==> config.mk <==
export PLATFORM = asap7
export DESIGN_NAME = bk_sum_buffer
export DESIGN_NICKNAME = d
export VERILOG_FILES = /design/src/rtl/bk_sum_buffer.sv
export SDC_FILE = /design/constraint.sdc
export NUM_CORES = 1
export LEC_CHECK = 0
export BUFFER_PORTS_ARGS = -buffer_cell BUFx2_ASAP7_75t_R
export CAP_MARGIN = 10
export CORE_ASPECT_RATIO = 1.1
export CORE_UTILIZATION = 25
export CORNER = BC
export CTS_BUF_LIST = BUFx4_ASAP7_75t_R
export DETAILED_ROUTE_END_ITERATION = 8
export GPL_TIMING_DRIVEN = 1
export HOLD_SLACK_MARGIN = 3.0
export PLACE_DENSITY = 0.43
export SLEW_MARGIN = 20
export SYNTH_ARGS = -nofsm -noshare
export SYNTH_HDL_FRONTEND = slang
export SYNTH_SLANG_ARGS = --single-unit
==> constraint.sdc <==
# times in ps, capacitances in fF
create_clock -name clk -period 560 [get_ports clk]
set_input_delay 112 -clock clk [delete_from_list [all_inputs] [get_ports clk]]
set_output_delay 112 -clock clk [all_outputs]
set_load 2 [all_outputs]
==> src/rtl/bk_sum_buffer.sv <==
// First-word-fall-through buffer for registered 17-bit adder results,
// with saturating carry-out statistics and a sticky overflow flag.
module bk_sum_buffer #(
  parameter int DEPTH = 4,
  parameter int CW    = 8
) (
  input  logic                     clk,
  input  logic                     rst,
  input  logic                     in_valid,
  input  logic [16:0]              in_sum,
  output logic                     in_ready,
  output logic                     out_valid,
  input  logic                     out_ready,
  output logic [15:0]              out_sum,
  output logic                     out_carry,
  output logic [$clog2(DEPTH):0]   level,
  output logic [CW-1:0]            carry_cnt,
  output logic                     drop_err,
  input  logic                     clr_stats
);

  localparam int AW = $clog2(DEPTH);
  localparam logic [AW:0] FULL_LEVEL = (AW+1)'(DEPTH);

  logic [16:0]   mem [DEPTH];
  logic [AW-1:0] wr_ptr;
  logic [AW-1:0] rd_ptr;
  logic          push;
  logic          pop;

  assign in_ready  = (level != FULL_LEVEL);
  assign out_valid = (level != '0);
  assign push      = in_valid && in_ready;
  assign pop       = out_valid && out_ready;
  assign out_sum   = mem[rd_ptr][15:0];
  assign out_carry = mem[rd_ptr][16];

  // Storage is cleared on reset so the head reads zero while empty after reset.
  always_ff @(posedge clk or posedge rst) begin
    if (rst) begin
      for (int i = 0; i < DEPTH; i++) begin
        mem[i] <= '0;
      end
    end else if (push) begin
      mem[wr_ptr] <= in_sum;
    end
  end

  // Pointers wrap naturally because DEPTH is a power of two.
  always_ff @(posedge clk or posedge rst) begin
    if (rst) begin
      wr_ptr <= '0;
      rd_ptr <= '0;
      level  <= '0;
    end else begin
      if (push) begin
        wr_ptr <= wr_ptr + 1'b1;
      end
      if (pop) begin
        rd_ptr <= rd_ptr + 1'b1;
      end
      case ({push, pop})
        2'b10:   level <= level + 1'b1;
        2'b01:   level <= level - 1'b1;
        default: level <= level;
      endcase
    end
  end

  // A clear wins over a same-cycle carry increment or drop.
  always_ff @(posedge clk or posedge rst) begin
    if (rst) begin
      carry_cnt <= '0;
      drop_err  <= 1'b0;
    end else if (clr_stats) begin
      carry_cnt <= '0;
      drop_err  <= 1'b0;
    end else begin
      if (push && in_sum[16] && (carry_cnt != '1)) begin
        carry_cnt <= carry_cnt + 1'b1;
      end
      if (in_valid && !in_ready) begin
        drop_err <= 1'b1;
      end
    end
  end

endmodule

==> flow_summary.yaml, run 1 <==
yosys:
  ys_types: 30
  synth-simple-area-share_pct: 11.0
  ys_seq_area_share_pct: 47.7
  syn_area_per_cell_um2: 0.137
  ys_seq_elements: 84
  async_flop_share_pct: 100
  synth-adder-area-share_pct: 0
  synth_compound_area_share_pct: 29.3
  syn-cell-area_um2: 66.8
  synthCells: 486
  synthFlopType: "DFFASRHQNx1"
  yosysWarnings: 1
  synth_xor_area_share_pct: 1.44
  synth_comb_area_leader: "compound AO/OA/AOI/OAI gates"
run:
  drv_cap: 0
clock_network:
  cts_setup_buffers: 0
  cts_tree: "done"
  cts_resized: 0
  cts-htree-levels: 3
  cts_hold_buf: 0
  clock-sinks: 84
  clk_latency_ps: 49
  cts.path.max_buffers: 2
  clk_pin_slew_ps: 20
  cts_root_buf: "BUFx4"
  cts_made_buffers: 9
place:
  placed_cells: 718
  place_ws_ps: 200
  place.port_buffers: 52
  dp_hpwl_um: 945
  gp_congestion: 0.513
worst_setup_path:
  r2r-end: "mem[59]"
  reg2reg_depth: 3
  endpoint: "out_sum[15]"
  reg2reg_slack_ps: 259
  path_max_fanout: 19
  endpoint_kind: "output pin"
  r2r_start: "wr_ptr[0]"
  max_stage_delay_ps: 94
  worst-path-stages: 4
  crit_family: "flip-flops"
  cp.buffers_inverters: 2
  cp-startpoint: "rd_ptr[1]"
  worst_ep_required_time_ps: 448
  cp-start-kind: "flop"
  cp_slowest_cell: "DFFASRHQNx1"
  criticalPathCategory: "flop to output pin"
  cp_cell_sequence: "INVx1, OA211x2, AO21x1, BUFx2"
  arrival_ps: 301
sta:
  finalCritPeriodShare_pct: 73.7
  slew_violations: 0
  worst_pin_slew_ps: 176
  max_freq_mhz: 2420
  finalSetupViolations: 0
  final.setup.tns_ps: 0
  maxSlewHeadroom_pct: 44.9
  final_hold_viol_count: 0
  rsz0062_at_grt: "no"
  period_needed_ps: 413
  finalWorstSetupSlack_ps: 147
  finClkSkew_ps: 3.65
route:
  postRouteAntennaNets: 0
  post-route-drc-count: 0
  first_iter_violations: 93
  drtPass1Iterations: 3
  wl_per_cell_um: 2.17
  vias: 4758
  drt-vias-per-instance: 6.46
  wirelength_um: 1600
grt:
  grt_pass1_vias: 4513
  grt_pass1_wl_um: 2450
  gr-total-overflow: 0
  grt_max_degree: 68
  grt_usage_pct: 5.93
power:
  ir_drop_mv: 4.50
  leakagePower_nw: 33.7
  pwr_density_cell_nw_per_um2: 16700
die:
  die_h_um: 19.1
  dieArea_um2: 337
  rows: 63
  start_util_pct: 25.3
  io_pins: 53
  core_area_um2: 265
  die_w_um: 17.6
final_layout:
  final_cell_mix: "92 x AO21x1, 85 x INVx1, 84 x DFFASRHQNx1, 84 x TIEHIx1, 70 x OA21x2"
  final_util_pct: 29.2
  layout_commonest_cell: "AO21x1"
  antennaDiodeCount: 0
  drive_gt1_share_pct: 30.0
  stdcell_count: 736
  fill_cells: 1255
  syn_to_final_growth_pct: 15.8
  fin_nets: 627
hold_path:
  min_path_type: "flop to flop"
outcome:
  outcome: "finished clean"
## power breakdown
| group | switching, mW | internal (mW) | total, mW |
|---|---|---|---|
| Sequential | 0.0895 | 0.377 | 0.466 |
| Clock | 0.0825 | 0.0474 | 0.130 |
| Combinational | 0.325 | 0.374 | 0.698 |
## worst reg2reg max path, stage by stage, from the launching register on
cell and delay [ps]:
DFFASRHQNx1 93, OA211x2 101, NAND2x2 64, OA21x2 30
## stage by stage
stage                     total power, mW  instance area (um^2)  hold WS [ps]
after floorplan                      1.07                  70.5          39.9
after global placement               1.17                  75.3          42.6
after detailed placement             1.18                  75.3          43.3
after CTS                            1.31                  76.7          43.5
after global routing                 1.35                  77.4          45.4
final                                1.29                  77.4          43.7
## how the worst min path moves through the flow
stage / start / endpoint / slack, ps / cells after the start
floorplan: carry_cnt[7] / carry_cnt[7] / 40 / 1
global placement: carry_cnt[7] / carry_cnt[7] / 43 / 1
detailed placement: carry_cnt[7] / carry_cnt[7] / 43 / 1
CTS: carry_cnt[7] / carry_cnt[7] / 44 / 1
global route: carry_cnt[7] / carry_cnt[7] / 45 / 1
finish: carry_cnt[7] / carry_cnt[7] / 44 / 1
## cell families after synthesis
logic type,after synthesis
AOI/OAI and AO/OA,196
xor gates and xnor gates,6
buffers and inverters,122
DFF,84
other,1
and+or+nand+nor,77
## synth_stat cells (2+ instances only)
master        n  share of area [%]
AND2x4        2               0.44
AND3x1        5               0.65
AO21x1       92                 12
AOI211x1      3               0.79
AOI21x1       3               0.52
BUFx2        19                2.1
BUFx3         7               0.92
BUFx6f        7                1.5
DFFASRHQNx1  84                 48
INVx1        86                5.6
NAND2x1      22                2.9
NAND2x2       3               0.65
NOR2x1       19                2.5
OA211x2      22                3.8
OA21x2       70                 11
OAI21x1       2               0.35
OR3x1         5               0.65
OR4x1        18                2.7
OR5x1         2               0.35
XNOR2x2       5                1.2
## metal layers
| metal | track usage [%] | up-vias | wire length, um |
|---|---|---|---|
| M2 | 12.9 | 2753 | 642 |
| M5 | 1.62 | 0 | 38 |
| M6 | 0 | 0 | 0 |
| M3 | 12.4 | 199 | 811 |
| M1 | - | 1771 | - |
| M4 | 1.90 | 35 | 108 |
| M7 | 0 | - | 0 |
## state kept, by name, indices dropped and copies added (netlist names)
| register | count |
|---|---|
| drop_err | 1 |
| mem | 68 |
| level | 3 |
| wr_ptr | 2 |
| carry_cnt | 8 |
| rd_ptr | 2 |
## final cells by class
class / instances / area, um^2 / share of cell area (%)
sequential: 84 / 31.8 / 41.2
inverter: 88 / 3.94 / 5.09
clock buffer: 10 / 1.02 / 1.32
clock inverter: 6 / 0.408 / 0.528
tap: 126 / 3.67 / 4.75
multi-input combinational: 279 / 27.9 / 36.0
timing repair buffer: 59 / 4.93 / 6.37
tie: 84 / 3.67 / 4.75
Note: power is estimated with default switching activity, not from simulation.
==> run 2: changes to the inputs <==
PLACE_DENSITY = 0.44   (was 0.43)
clock period = 370 ps   (was 560 ps; I/O delays follow)
==> flow_summary.yaml, run 2 (synthesis results as in run 1) <==
clock_network:
  cts_hold_buf: 0
  cts_root_buf: "BUFx4"
  cts_resized: 0
  clk_latency_ps: 49
  clock-sinks: 84
  cts.path.max_buffers: 2
  cts-htree-levels: 3
  clk_pin_slew_ps: 21
  cts_made_buffers: 9
  cts_setup_buffers: 0
  cts_tree: "done"
die:
  io_pins: 53
  core_area_um2: 265
  start_util_pct: 25.3
  die_h_um: 19.1
  rows: 63
  die_w_um: 17.6
  dieArea_um2: 337
final_layout:
  antennaDiodeCount: 0
  fill_cells: 1293
  syn_to_final_growth_pct: 15.0
  ff_latch_area_um2: 31.8
  final_cell_mix: "92 x AO21x1, 85 x INVx1, 84 x DFFASRHQNx1, 84 x TIEHIx1, 70 x OA21x2"
  multi_input_area_um2: 27.9
  largestRegisters: "mem (68), carry_cnt (8), level (3)"
  fin_nets: 626
  largest-register: "mem"
  largest_reg_flops: 68
  layout_commonest_cell: "AO21x1"
  drive_gt1_share_pct: 29.9
route:
  wl_m2_um: 662
  drtPass1Iterations: 3
  m3_length_um: 768
  post-route-drc-count: 0
  wl_per_cell_um: 2.14
  vias: 4757
  wirelength_um: 1570
  routed-wl-m4_um: 95
  postRouteAntennaNets: 0
  dr.max_layer_used: "M5"
  first_iter_violations: 141
  drt-vias-per-instance: 6.47
power:
  pwr_density_cell_nw_per_um2: 25400
  leakagePower_nw: 33.2
  ir_drop_mv: 6.17
sta:
  final.setup.tns_ps: 0
  final_hold_viol_count: 0
  slew_violations: 0
  finClkSkew_ps: 3.65
  maxSlewHeadroom_pct: 59.8
  max_freq_mhz: 3330
  period_needed_ps: 300
  finalSetupViolations: 0
  rsz0062_at_grt: "no"
  whs_ps: 34.4
  finalCritPeriodShare_pct: 81.1
  worst_pin_slew_ps: 129
worst_setup_path:
  path_max_fanout: 46
  cp_cell_sequence: "BUFx3, NAND2x1, OA211x2, AO21x1, BUFx2"
  max_stage_delay_ps: 49
  endpoint_kind: "output pin"
  criticalPathCategory: "flop to output pin"
  arrival_ps: 226
  cp_slowest_cell: "BUFx3"
  reg2reg_slack_ps: 104
  worst_ep_required_time_ps: 296
  cp-start-kind: "flop"
place:
  place.port_buffers: 52
  gp_congestion: 0.533
  dp_hpwl_um: 959
run:
  drv_cap: 0
grt:
  gr-total-overflow: 0
  grt_pass1_wl_um: 2420
  grt_usage_pct: 5.79
  grt_pass1_vias: 4460
  grt_max_degree: 85
outcome:
  outcome: "finished clean"
hold_path:
  min_path_type: "input port to flop"
[run 2: cell types whose count changed in the layout (fill, tap and decap cells not counted)]
| cell | change |
|---|---|
| BUFx16f | -2 |
| BUFx3 | +1 |
| BUFx4 | -1 |
| INVx3 | -1 |
| INVx5 | +2 |
[run 2: per-layer routing]
layer / global-route usage (%) / vias up
M1: - / 1769
M2: 13.6 / 2746
M3: 11.6 / 201
M4: 1.41 / 41
M5: 1.75 / 0
M6: 0 / 0
M7: 0 / -
[run 2: area by class of cell]
cell class	instances	area share, %
Inverter	88	5.12
Multi-Input combinational cell	279	36.3
Tap cell	126	4.78
Tie cell	84	4.78
Clock inverter	7	0.702
Sequential cell	84	41.4
Clock buffer	9	1.20
Timing Repair Buffer	58	5.69
[run 2: power breakdown]
group / switching, mW / leakage [nW] / internal, mW / total (mW)
Combinational: 0.525 / 22.1 / 0.559 / 1.08
Clock: 0.129 / 1.06 / 0.0685 / 0.198
Sequential: 0.101 / 10.1 / 0.570 / 0.672
[run 2: worst paths after layout]
path                         startpoint      endpoint  cells past startpoint
max in group asynchronous           rst       mem[34]                      3
max                           rd_ptr[0]   out_sum[13]                      5
max reg2reg                   wr_ptr[1]       mem[23]                      3
min reg2reg                carry_cnt[7]  carry_cnt[7]                      1
min                           clr_stats  carry_cnt[7]                      2
min in group asynchronous           rst       mem[40]                      3
[run 2: through the flow]
| stage | cell area, um^2 | instances | util, % | total power, mW | setup slack [ps] |
|---|---|---|---|---|---|
| after floorplan | 70.5 | 569 | - | 1.62 | 144 |
| after global placement | 75.4 | 719 | 28.5 | 1.77 | 107 |
| after detailed placement | 75.4 | 719 | 28.5 | 1.77 | 105 |
| after CTS | 76.8 | 735 | 29.0 | 1.97 | 67.7 |
| after global routing | 76.8 | 735 | 29.0 | 2.04 | 59.3 |
| final | 76.8 | 735 | 29.0 | 1.95 | 70.1 |
[run 2: critical path, delay by kind of cell (launching register included)]
family / cells / cell delay [ps]
buffers and inverters: 2 / 65
DFF: 1 / 45
AOI/OAI and AO/OA: 2 / 46
and+or+nand+nor: 1 / 10
